[src/rtl/seq_det_param_if.sv]
//==============================================================================
// Module      : seq_det_param_if
// Description : Serial-bit bus between a bit source (master) and the
//               sequence detector (slave). Carries the data bit, the
//               qualifier, the synchronous clear, and the detector's match
//               outputs.
// Revision    : 1.0 - initial release
//==============================================================================
`default_nettype none

interface seq_det_param_if #(
   parameter int CNT_W = 8
);
   logic             d_in;
   logic             d_valid;
   logic             clr;
   logic             d_out;
   logic [CNT_W-1:0] match_cnt;
   logic             cnt_sat;

   // The bit source drives the stream and observes the detector results.
   modport master (
      output d_in,
      output d_valid,
      output clr,
      input  d_out,
      input  match_cnt,
      input  cnt_sat
   );

   // The detector consumes the stream and reports matches.
   modport slave (
      input  d_in,
      input  d_valid,
      input  clr,
      output d_out,
      output match_cnt,
      output cnt_sat
   );
endinterface

`default_nettype wire

[src/rtl/seq_det_param.sv]
//==============================================================================
// Module      : seq_det_param
// Description : Parameterised serial pattern detector. It keeps a LEN-1 bit
//               history and a fill count, and makes a Mealy decision on each
//               consumed bit. The match pulse is registered, so it appears
//               one cycle after the completing bit. Overlapping or
//               non-overlapping detection is selectable. When the macro
//               SEQ_DET_MATCH_CNT_EN is defined, an optional saturating
//               match counter is included.
// Revision    : 1.0 - initial release
//==============================================================================
`default_nettype none

module seq_det_param #(
   parameter int             LEN     = 3,
   parameter logic [LEN-1:0] PATTERN = 3'b111,
   parameter bit             OVERLAP = 1'b1,
   parameter int             CNT_W   = 8
) (
   input  wire logic          clk,
   input  wire logic          rst,
   seq_det_param_if.slave     bus
);

   // The fill count only needs to reach LEN-1.
   localparam int             c_FW       = (LEN > 2) ? $clog2(LEN) : 1;
   localparam logic [c_FW-1:0] c_FILL_MAX = c_FW'(LEN - 1);

   logic [LEN-2:0]  r_hist;
   logic [c_FW-1:0] r_fill;
   logic            r_dout;

   logic [LEN-1:0]  w_cand;
   logic            w_match;

   // Candidate window: the stored history followed by the incoming bit as the newest bit.
   assign w_cand  = {r_hist, bus.d_in};
   assign w_match = bus.d_valid && (r_fill == c_FILL_MAX) && (w_cand == PATTERN);

   // History, fill and registered match pulse; reset beats clr, and clr beats d_valid.
   always_ff @(posedge clk) begin
      if (!rst) begin
         r_hist <= '0;
         r_fill <= '0;
         r_dout <= 1'b0;
      end else if (bus.clr) begin
         r_hist <= '0;
         r_fill <= '0;
         r_dout <= 1'b0;
      end else begin
         r_dout <= w_match;
         if (bus.d_valid) begin
            r_hist <= w_cand[LEN-2:0];
            if (w_match && !OVERLAP) begin
               // A non-overlapping match needs LEN fresh bits before the next one.
               r_fill <= '0;
            end else if (r_fill != c_FILL_MAX) begin
               r_fill <= r_fill + c_FW'(1);
            end
         end
      end
   end

   assign bus.d_out = r_dout;

`ifdef SEQ_DET_MATCH_CNT_EN
   logic [CNT_W-1:0] r_cnt;

   // Saturating match counter; it holds at all-ones instead of wrapping.
   always_ff @(posedge clk) begin
      if (!rst) begin
         r_cnt <= '0;
      end else if (bus.clr) begin
         r_cnt <= '0;
      end else if (w_match && !(&r_cnt)) begin
         r_cnt <= r_cnt + CNT_W'(1);
      end
   end

   assign bus.match_cnt = r_cnt;
   assign bus.cnt_sat   = &r_cnt;
`else
   assign bus.match_cnt = '0;
   assign bus.cnt_sat   = 1'b0;
`endif

endmodule

`default_nettype wire

[src/flat_wrapper.sv]
// flat-port wrapper written by rule: the top's interface ports become plain ports
module seq_det_param_flat 
#(
   parameter int             LEN     = 3,
   parameter logic [LEN-1:0] PATTERN = 3'b111,
   parameter bit             OVERLAP = 1'b1,
   parameter int             CNT_W   = 8
)
  (clk, rst, bus_d_in, bus_d_valid, bus_clr, bus_d_out, bus_match_cnt, bus_cnt_sat);
  seq_det_param_if #(.CNT_W(CNT_W)) bus_i ();
  input  wire logic clk;
  input  wire logic rst;
  input wire logic [$bits(bus_i.d_in)-1:0] bus_d_in;
  input wire logic [$bits(bus_i.d_valid)-1:0] bus_d_valid;
  input wire logic [$bits(bus_i.clr)-1:0] bus_clr;
  output wire logic [$bits(bus_i.d_out)-1:0] bus_d_out;
  output wire logic [$bits(bus_i.match_cnt)-1:0] bus_match_cnt;
  output wire logic [$bits(bus_i.cnt_sat)-1:0] bus_cnt_sat;
  assign bus_i.d_in = bus_d_in;
  assign bus_i.d_valid = bus_d_valid;
  assign bus_i.clr = bus_clr;
  assign bus_d_out = bus_i.d_out;
  assign bus_match_cnt = bus_i.match_cnt;
  assign bus_cnt_sat = bus_i.cnt_sat;
  seq_det_param #(.LEN(LEN), .PATTERN(PATTERN), .OVERLAP(OVERLAP), .CNT_W(CNT_W)) u_core (.clk(clk), .rst(rst), .bus(bus_i));
endmodule
[config.mk]
export PLATFORM = asap7
export DESIGN_NAME = seq_det_param_flat
export DESIGN_NICKNAME = d
export VERILOG_FILES = /design/src/rtl/seq_det_param_if.sv /design/src/rtl/seq_det_param.sv /design/src/flat_wrapper.sv
export SDC_FILE = /design/constraint.sdc
export NUM_CORES = 1
export LEC_CHECK = 0
export BUFFER_PORTS_ARGS = -buffer_cell BUFx2_ASAP7_75t_R
export CORE_AREA = 1 1 5.1 5.3
export CORNER = WC
export DETAILED_ROUTE_END_ITERATION = 8
export DIE_AREA = 0 0 6.1 6.3
export PLACE_DENSITY = 0.6
export SETUP_SLACK_MARGIN = 20.0
export SLEW_MARGIN = 40
export SYNTH_ARGS = -nofsm -noshare
export SYNTH_HDL_FRONTEND = slang
export SYNTH_SLANG_ARGS = --single-unit
[constraint.sdc]
# times in ps, capacitances in fF
create_clock -name clk -period 310 [get_ports clk]
set_input_delay 62 -clock clk [delete_from_list [all_inputs] [get_ports clk]]
set_output_delay 62 -clock clk [all_outputs]
set_load 10 [all_outputs]
Word level (Yosys, flattened, before mapping)

Cells that the tools add are included.

Add/sub/neg operators: 1
Multiply operators: 0
Div/mod/pow operators: 0
Magnitude comparators: 0
Equal/unequal tests: 3
Shift-type cells: 0
Mux-type cells: 0
Bitwise operators: 1
Reductions and logical operators: 4

Operator list:

| operator                                      | number |
|---|---|
| == test 3 bit (second input constant)         | 1 |
| adder 2 x 1 -> 2 bit (second input constant)  | 1 |
| == test 2 bit (second input constant)         | 1 |
| logical AND 1 bit                             | 2 |
| inequality test 2 bit (second input constant) | 1 |
| AND reduction 2 bit                           | 1 |
| OR reduction 2 bit                            | 1 |
| NOT 1 bit                                     | 1 |

Flip-flop bits (word level): 5
Bits in latches: 0
Bits in writable memories: 0
ROM bits: 0
Input port bits: 5
Output and inout port bits: 10
Logic and storage cells: 12
Memories: 0

Depth between registers and ports, before layout

Gate-level depths: netlist of the first run.

Depth in word-level cells: 3
Depth in mapped cells: 4
Gate-level depth less buffers: 3

Worst setup path before layout of the first run

OpenSTA, ideal clock, no wires.

Kind: register to register
From: register u_core.r_hist[0]
To: register u_core.r_dout, in the netlist u_core.bus.d_out
Arrival: 194.4 ps
Path slack: 85.6 ps
Cell stages (with the launch flop): 4
Path buffers: 0
Period minus slack after synthesis: 224.4 ps
Path through: DFFHQNx1 INVx1 AND4x1 AND4x2

Word-level cells in the longest chain between the ends: 2

Ends and longest elaborated chain:

| item                   | RTL line            | text |
|---|---|---|
| start, declared        | seq_det_param.sv:29 | `logic [LEN-2:0] r_hist;` |
| start signal, assigned | seq_det_param.sv:53 | `r_hist <= w_cand[LEN-2:0];` |
| == test 3 bit          | seq_det_param.sv:38 | `assign w_match = bus.d_valid && (r_fill == c_FILL_MAX) && (w_cand == PATTERN);` |
| logical AND 1 bit      | seq_det_param.sv:38 |  |
| end signal, assigned   | seq_det_param.sv:51 | `r_dout <= w_match;` |
| end, declared          | seq_det_param.sv:31 | `logic r_dout;` |

No other way between the ends.
A chain may end at the register's enable or synchronous reset.

Worst setup path after layout of the first run

From: register u_core.r_dout, in the netlist u_core.bus.d_out
To: output bus_d_out

RTL lines:

| item          | RTL line           | text |
|---|---|---|
| end, declared | flat_wrapper.sv:16 | `output wire logic [$bits(bus_i.d_out)-1:0] bus_d_out;` |

No word-level cell between the ends.

==> flow_summary.yaml, run 1 <==
floorplan:
  rows: 15
  chipHeight_microns: 6.30
  start_util_pct: 24.6
  chipWidth_microns: 6.10
  placeableCoreArea_sq_um: 16.4
  design.die.area_sq_um: 38.4
  pin_count: 15
routing:
  wl_m3_microns: 21
  drtPass1Iterations: 2
  viasPerCell: 3.54
  antenna_left: 0
  wl_per_cell_microns: 0.778
  drcViolationCount: 0
  wl_m2_microns: 17
  drt-initial-drc-count: 1
  routed_wl_microns: 56
  wl_m4_microns: 8
  via_count: 255
timing:
  finalSetupTns_ps: 0
  rsz0062_at_grt: "false"
  max_freq_mhz: 3840
  max_slew_margin_pct: 74.8
  min_period_ps: 260
  worstMarginPinSlew_ps: 80.5
  finalSetupViolations: 0
  drv_slew: 0
  hold_violations: 0
  skew_ps: 1.84
  period_share_pct: 84.0
clock_network:
  cts.sinks: 5
  htree_levels: 1
  cts.reportedPaths.clkPinSlew_ps: 18
  clockBufferDepth: 2
  numCtsBuffers: 3
  post_cts_resized: 0
  cts_hold_buf: 0
  clock_latency_ps: 52
  postCtsSetupBuffers: 0
  cts_tree: "done"
  root_buffer: "BUFx2"
synthesis:
  async_flop_share_pct: 0
  synthTopCellsByArea: "DFFHQNx1 36%, BUFx2 16%, BUFx6f 7.2%"
  ys_seq_elements: 5
  syn_area_sq_um: 4.04
  synthAdderAreaFrac_pct: 0
  postSynthCellCount: 36
  synthXorXnorAreaFrac_pct: 0
  yosys_warnings: 1
  synth.most_common_cell: "BUFx2"
  synth_top_area_share_pct: 36.1
  syn_avg_cell_area_sq_um: 0.112
  ys_dominant_reg_cell: "DFFHQNx1"
  netlist_top_cells_count: "9 x BUFx2, 5 x DFFHQNx1, 5 x INVx1"
  synth_largest_area_cell: "DFFHQNx1"
  synth_compound_area_share_pct: 11.2
  ys_types: 16
  synth_comb_area_leader: "buffers and inverters"
  yosysSeqAreaShare_pct: 36.1
  synthSimpleGateAreaFrac_pct: 20.6
placed_design:
  io_buffers: 5
  hpwl_microns: 46.6
  gp_congestion: 0.460
  dp_cells: 68
power:
  power_switching_uw: 13.5
  seqPwrFrac_pct: 39.4
  pwr-share-comb_pct: 21.5
  power-per-cell-area_nw_per_um2: 8210
  intPower_uw: 27.2
  p_clk_share_pct: 39.1
  peakVddDrop_mv: 1.42
  power_leakage_uw: 0.0466
  p_sw_share_pct: 33.2
run:
  cap_viol_max_count: 0
cells_and_area:
  finalNetCount: 48
  drive_gt1_share_pct: 35.7
  syn_to_final_growth_pct: 23.1
  instances_no_fill: 72
  diodes: 0
  n_fill_cell: 87
run_status:
  status: "complete, no violations"
global_routing:
  grt_pass1_wl_microns: 92
  grt_pass1_vias: 238
  track_usage_pct: 2.23
  grt_start_max_net_pins: 7
  overflow: 0
critical_path:
  cp-start-kind: "flop"
  reg2reg_from: "u_core.r_hist[0]"
  crit_chain: "INVx1 -> BUFx2"
  crit_fanout: 1
  cp.arrival_ps: 198
  regToRegEndpoint: "u_core.bus.d_out"
  setup.worst_path.end_class: "output pin"
  rrSetupSlack_ps: 86
  crit_type: "flop to output pin"
  crit_end: "bus_d_out"
  r2r_cells: 3
  critPathSlowestCell: "DFFHQNx1"
  startpoint: "u_core.bus.d_out"
  worstPathRequired_ps: 248
  crit_path_max_incr_delay_ps: 72
worst_hold_path:
  hold_class: "primary input to flop"
==> worst min-delay path by stage <==
stage,endpoint,cells after the start,from,slack [ps]
final,u_core.bus.d_out,2,bus_d_valid,51
after global routing,u_core.bus.d_out,2,bus_d_valid,48
after CTS,u_core.bus.d_out,2,bus_d_valid,50
after detailed placement,u_core.r_fill[1],2,u_core.r_fill[1],108
after global placement,u_core.bus.d_out,2,bus_d_valid,108
after floorplan,u_core.bus.d_out,1,bus_d_valid,67
==> critical path: cells and delay by family (launching register included) <==
| kind | cells | cell delay (ps) |
|---|---|---|
| flops | 1 | 72 |
| buf+inv | 2 | 73 |
==> cell families (layout without fill, tap and decap cells) <==
kind of cell           count (synthesis)  count (layout)
AO/OA/AOI/OAI                          4               4
buffers and inverters                 17              15
flip-flops                             5               5
other                                  1               9
AND/OR/NAND/NOR                        9               9
==> metrics by stage <==
stage	area (sq um)	hold slack [ps]	total power, uW	setup slack (ps)	utilization [%]
2_1_floorplan	4.39	67.3	26.2	85.6	-
3_3_place_gp	4.68	108	25.2	82.2	28.5
3_5_place_dp	4.68	108	25.2	80.3	28.5
4_1_cts	4.97	50.1	40.9	48.5	30.3
5_1_grt	4.97	47.6	42.4	40.2	30.3
6_report	4.97	50.9	40.8	49.7	30.3
==> power by group through the flow <==
| stage | Sequential, uW | Combinational [uW] | Clock (uW) |
|---|---|---|---|
| final | 16.1 | 8.77 | 16.0 |
| after global routing | 16.1 | 9.02 | 17.3 |
| after CTS | 16.1 | 8.73 | 16.1 |
| after detailed placement | 16.5 | 8.72 | 0 |
| after global placement | 16.5 | 8.72 | 0 |
| after floorplan | 16.5 | 9.76 | 0 |
==> cell usage in the layout (no fill, tap or decap), drive strengths merged <==
cell | netlist | layout
DFFHQN | 5 | 5
OA21 | 1 | 1
NAND2 | 2 | 2
BUF | 11 | 9
AND3 | 2 | 2
OR3 | 1 | 1
AND4 | 2 | 2
TIELO | 1 | 9
INV | 6 | 6
OA211 | 2 | 2
AND2 | 1 | 1
NOR2 | 1 | 1
OAI21 | 1 | 1
==> state kept, by name (all words and copies together), names as in the netlist <==
signal,count
u_core.bus.d_out,1
u_core.r_fill,2
u_core.r_hist,2
==> layout make-up <==
type                            instances  area, sq um  share of cell area (%)
Inverter                                6        0.306                    6.16
Multi-Input combinational cell         13         1.28                    25.8
Sequential cell                         5         1.46                    29.3
Tie cell                                9        0.394                    7.92
Timing Repair Buffer                    5        0.365                    7.33
Clock buffer                            4        0.292                    5.87
Tap cell                               30        0.875                    17.6
==> routing by layer <==
layer  vias to the layer above  share of wire, %  GRT usage, %
M1                         105                 -             -
M2                         113                30          3.59
M3                          23                38          2.69
M4                          14                14          2.75
M5                           0                16          2.61
M6                           0                 0             0
M7                           -                 0             0
No activity file was read; power rests on OpenSTA's default activity.
==> run 2, diff against run 1 <==
- ABC_AREA: unset -> 1
- PLACE_DENSITY: 0.6 -> 0.66
- clock period: 310 -> 220 ps (I/O delays scaled with it)
==> run 2 against run 1 <==
Effect of this change:
- largest power group is now clock
- critical path depth unchanged
- sequential power increased by 39%
- cell area rose by 19%
- hold slack lost 9.6 ps
- global-route usage shrank 0.097 points
- final cell count increased by 8.3%
- sequential cell count did not move
- the run now ends with setup timing unresolved
- power is 44% higher
- register-to-register slack worse by 57 ps
- clock power increased by 41%
- die area did not move
- non-clock buffer count increased by 1
==> flow_summary.yaml, run 2 <==
run_status:
  status: "finished with violations"
  violations: "setup timing"
synthesis:
  yosysSeqAreaShare_pct: 31.1
  postSynthCellCount: 40
  ys_seq_elements: 5
  yosys_warnings: 1
  ys_dominant_reg_cell: "DFFHQNx1"
  synth_top_area_share_pct: 31.1
  ys_types: 16
  syn_area_sq_um: 4.70
  async_flop_share_pct: 0
  synth.most_common_cell: "BUFx2"
  synth_largest_area_cell: "DFFHQNx1"
  netlist_top_cells_count: "9 x BUFx2, 5 x DFFHQNx1, 5 x NOR2x1, 3 x INVx1"
  synthTopCellsByArea: "DFFHQNx1 31%, BUFx2 14%, NOR2x1 9.3%"
  syn_avg_cell_area_sq_um: 0.117
timing:
  min_period_ps: 225
  rsz0062_at_grt: "true"
  skew_ps: 2.50
  hold_violations: 0
  max_freq_mhz: 4450
  worstMarginPinSlew_ps: 75.5
  max_slew_margin_pct: 76.4
  finalSetupViolations: 1
  worst_slack_ps: -4.79
  period_share_pct: 102
  drv_slew: 0
power:
  power-per-cell-area_nw_per_um2: 9910
  power_uw: 58.6
  peakVddDrop_mv: 2.43
  power_leakage_uw: 0.0583
routing:
  wl_per_cell_microns: 0.744
  routed_wl_microns: 58
  drtPass1Iterations: 2
  drt-initial-drc-count: 2
  wl_m3_microns: 23
  via_count: 264
  antenna_left: 0
  wl_m4_microns: 11
  wl_m2_microns: 18
  drcViolationCount: 0
  viasPerCell: 3.38
critical_path:
  cp.arrival_ps: 181
  setup.worst_path.end_class: "output pin"
  crit_chain: "INVx1 -> BUFx6f"
  rrSetupSlack_ps: 29
  crit_fanout: 1
  critPathSlowestCell: "DFFHQNx1"
  crit_type: "flop to output pin"
  worstPathRequired_ps: 176
  cp-start-kind: "flop"
  crit_path_max_incr_delay_ps: 72
floorplan:
  start_util_pct: 28.6
  chipHeight_microns: 6.30
  chipWidth_microns: 6.10
  rows: 15
  design.die.area_sq_um: 38.4
  placeableCoreArea_sq_um: 16.4
  pin_count: 15
cells_and_area:
  diodes: 0
  utilization_pct: 36.1
  instances_no_fill: 78
  final_cell_area_sq_um: 5.92
  layout_common_cells: "9 x TIELOx1, 9 x BUFx2, 5 x NOR2x1, 5 x DFFHQNx1, 3 x INVx1"
  syn_to_final_growth_pct: 26.1
  drive_gt1_share_pct: 39.6
  finalNetCount: 54
global_routing:
  overflow: 0
  track_usage_pct: 2.14
  grt_pass1_vias: 275
  grt_start_max_net_pins: 7
  grt_pass1_wl_microns: 96
placed_design:
  place_area_sq_um: 5.55
  gp_congestion: 0.464
  hpwl_microns: 53.3
  dp_cells: 74
  pre_cts_slack_ps: 23.1
  io_buffers: 5
clock_network:
  root_buffer: "BUFx2"
  cts_hold_buf: 0
  postCtsSetupBuffers: 0
  cts.sinks: 5
  htree_levels: 1
  numCtsBuffers: 3
  cts.reportedPaths.clkPinSlew_ps: 19
  clockBufferDepth: 2
  clock_latency_ps: 52
  cts_tree: "done"
run:
  cap_viol_max_count: 0
worst_hold_path:
  hold_class: "primary input to flop"
run 2: path summary, 6_finish.rpt:
| kind | to | start | depth (start not counted) |
|---|---|---|---|
| worst max-delay path | bus_d_out | u_core.bus.d_out | 2 |
| worst max register to register | u_core.r_fill[1] | u_core.r_fill[1] | 3 |
| worst min register to register | u_core.r_fill[1] | u_core.r_fill[0] | 3 |
| worst min-delay path | u_core.r_hist[1] | bus_clr | 3 |
run 2: metrics by stage:
step | hold slack (ps) | TNS [ps]
2_1_floorplan | 67.5 | 0
5_1_grt | 39.5 | -11.2
3_3_place_gp | 98.4 | 0
4_1_cts | 40.6 | -5.29
3_5_place_dp | 99.2 | 0
6_report | 41.3 | -4.79
run 2: cell families after synthesis:
group | after synthesis | share of synthesized area (%)
AOI/OAI and AO/OA | 5 | 11.8
and+or+nand+nor | 13 | 32.3
DFF | 5 | 31.1
other | 1 | 0.932
buffers and inverters | 16 | 23.9
run 2: critical path, delay by kind of cell (launching register included):
family	cells	cell delay, ps
buffers and inverters	2	56
DFF	1	72
run 2: cell type report:
class | count | area [sq um]
tie | 9 | 0.394
fill | 95 | 10.5
timing repair buffer | 6 | 0.510
sequential | 5 | 1.46
multi-input combinational | 18 | 2.07
inverter | 6 | 0.321
clock buffer | 4 | 0.292
tap | 30 | 0.875
run 2: metal layers:
metal  vias up  part of all wire [%]  global-route usage (%)
M7           -                     0                       0
M6           0                     0                       0
M5           0                   6.9                    1.20
M4          10                    19                    3.90
M3          20                    40                    2.69
M2         118                    31                    3.38
M1         116                     -                       -
run 2: where the power goes:
part / total, uW / switching, uW / leakage (uW) / internal [uW]
Combinational: 13.8 / 11.5 / 0.0417 / 2.29
Sequential: 22.3 / 0.433 / 0.0129 / 21.9
Clock: 22.5 / 8.35 / 0.00377 / 14.1
run 2: repair_timing:
action | 4_1_cts | 5_1_grt
hold endpoints to repair | 0 | 0
gates cloned | 0 | 0
resized for setup | 3 | 0
pin swaps | 0 | 0
endpoints found under the setup margin | 1 | 1
==> run 3, diff against run 2 <==
- PLACE_DENSITY: 0.66 -> unset
- PLACE_DENSITY_LB_ADDON: unset -> 0.15
==> run 3 against run 2 <==
Effect of this change:
- combinational power barely moved
- core utilization did not move
- the run still ends with setup timing unresolved
- cell area did not move
- via count rose by 6.4%
- fmax fell by 1.4%
- sequential power barely moved
- setup slack got worse by 3.3 ps
- register-to-register slack got worse by 3 ps
- die area did not move
- sequential cell count did not move
==> flow_summary.yaml, run 3 (same netlist as run 2, synthesis figures left out) <==
critical_path:
  setup.worst_path.end_class: "output pin"
  crit_fanout: 1
  cp.depth: 2
  cp-start-kind: "flop"
  rrSetupSlack_ps: 26
  cp.arrival_ps: 184
  crit_family: "flip-flops"
  crit_chain: "INVx1 -> BUFx6f"
  path_buf_inv: 2
  crit_path_max_incr_delay_ps: 74
  startpoint: "u_core.bus.d_out"
  crit_type: "flop to output pin"
  reg2reg_from: "u_core.r_fill[1]"
  crit_end: "bus_d_out"
  r2r_cells: 3
  worstPathRequired_ps: 176
  regToRegEndpoint: "u_core.r_fill[1]"
  critPathSlowestCell: "DFFHQNx1"
timing:
  hold_violations: 0
  worstMarginPinSlew_ps: 76.6
  max_slew_margin_pct: 76.0
  finalSetupViolations: 1
  skew_ps: 0.819
  min_period_ps: 228
  worst_slack_ps: -8.05
  rsz0062_at_grt: "true"
  period_share_pct: 104
  drv_slew: 0
  finalSetupTns_ps: -8.05
  max_freq_mhz: 4390
routing:
  antenna_left: 0
  routed_wl_microns: 64
  drtPass1Iterations: 2
  wl_m3_microns: 26
  wl_per_cell_microns: 0.821
  viasPerCell: 3.60
  drcViolationCount: 0
  wl_m4_microns: 7
  wl_m2_microns: 19
  drt-initial-drc-count: 1
  via_count: 281
cells_and_area:
  drive_gt1_share_pct: 39.6
  instances_no_fill: 78
  syn_to_final_growth_pct: 26.1
  diodes: 0
  layout_common_cells: "9 x TIELOx1, 9 x BUFx2, 5 x NOR2x1, 5 x DFFHQNx1, 3 x INVx1"
  finalNetCount: 54
clock_network:
  clock_latency_ps: 51
  clockBufferDepth: 2
  cts.sinks: 5
  cts.reportedPaths.clkPinSlew_ps: 21
  htree_levels: 1
  cts_hold_buf: 0
  cts_tree: "done"
  numCtsBuffers: 3
  root_buffer: "BUFx2"
floorplan:
  rows: 15
  chipHeight_microns: 6.30
  pin_count: 15
  design.die.area_sq_um: 38.4
  chipWidth_microns: 6.10
  placeableCoreArea_sq_um: 16.4
  start_util_pct: 28.6
global_routing:
  grt_start_max_net_pins: 7
  track_usage_pct: 2.56
  overflow: 0
  grt_pass1_wl_microns: 110
  grt_pass1_vias: 299
placed_design:
  gp_congestion: 0.460
  io_buffers: 5
  dp_cells: 74
  pre_cts_slack_ps: 21.2
  hpwl_microns: 57.2
power:
  peakVddDrop_mv: 1.74
  power_leakage_uw: 0.0583
  power-per-cell-area_nw_per_um2: 10000
worst_hold_path:
  hold_class: "primary input to flop"
  min_from: "bus_clr"
run_status:
  violations: "setup timing"
  status: "finished with violations"
run:
  cap_viol_max_count: 0
run 3: repair_timing:
action	4_1_cts	5_1_grt
endpoints found under the setup margin	1	1
cloned	0	0
gates resized for setup	3	0
setup buffers	0	0
run 3: layout make-up:
cell class	instances	area [sq um]
clock buffers	4	0.292
flip-flops and latches	5	1.46
fillers	93	10.5
repair buffers	6	0.510
well taps	30	0.875
inverters	6	0.321
tie cells	9	0.394
multi-input cells	18	2.07
run 3: per-layer routing:
layer	GRT usage, %	part of all wire [%]
M4	2.29	11
M3	3.66	41
M2	3.68	30
M6	0	0
M5	3.48	17
M7	0	0
run 3: tightest hold or removal path, delay by kind of cell:
family | cells | cell delay, ps
buffers and inverters | 1 | 22
AOI/OAI and AO/OA | 1 | 27
and+or+nand+nor | 1 | 20
run 3: report_power, final:
| group | internal [uW] | total (uW) | switching (uW) |
|---|---|---|---|
| sequential | 21.8 | 22.3 | 0.429 |
| clock | 14.2 | 23.2 | 9.05 |
| combinational | 2.29 | 13.8 | 11.5 |
| total | 38.3 | 59.3 | 21.0 |
run 3: per-stage QoR:
stage | util (%) | power, uW | instance area [sq um] | hold slack [ps]
6_report | 36.1 | 59.3 | 5.92 | 39.4
2_1_floorplan | - | 37.8 | 5.04 | 67.5
5_1_grt | 36.1 | 60.7 | 5.92 | 38.3
3_5_place_dp | 33.9 | 36.7 | 5.55 | 98.7
3_3_place_gp | 33.9 | 36.6 | 5.55 | 98.2
4_1_cts | 36.1 | 59.5 | 5.92 | 39.0
run 3: worst min-delay path by stage:
stage | to | slack [ps] | cells after the start
2_1_floorplan | u_core.r_fill[0] | 67 | 3
3_3_place_gp | u_core.r_hist[1] | 98 | 3
3_5_place_dp | u_core.r_hist[1] | 99 | 3
4_1_cts | u_core.r_hist[1] | 39 | 3
5_1_grt | u_core.r_hist[1] | 38 | 3
6_report | u_core.r_hist[1] | 39 | 3
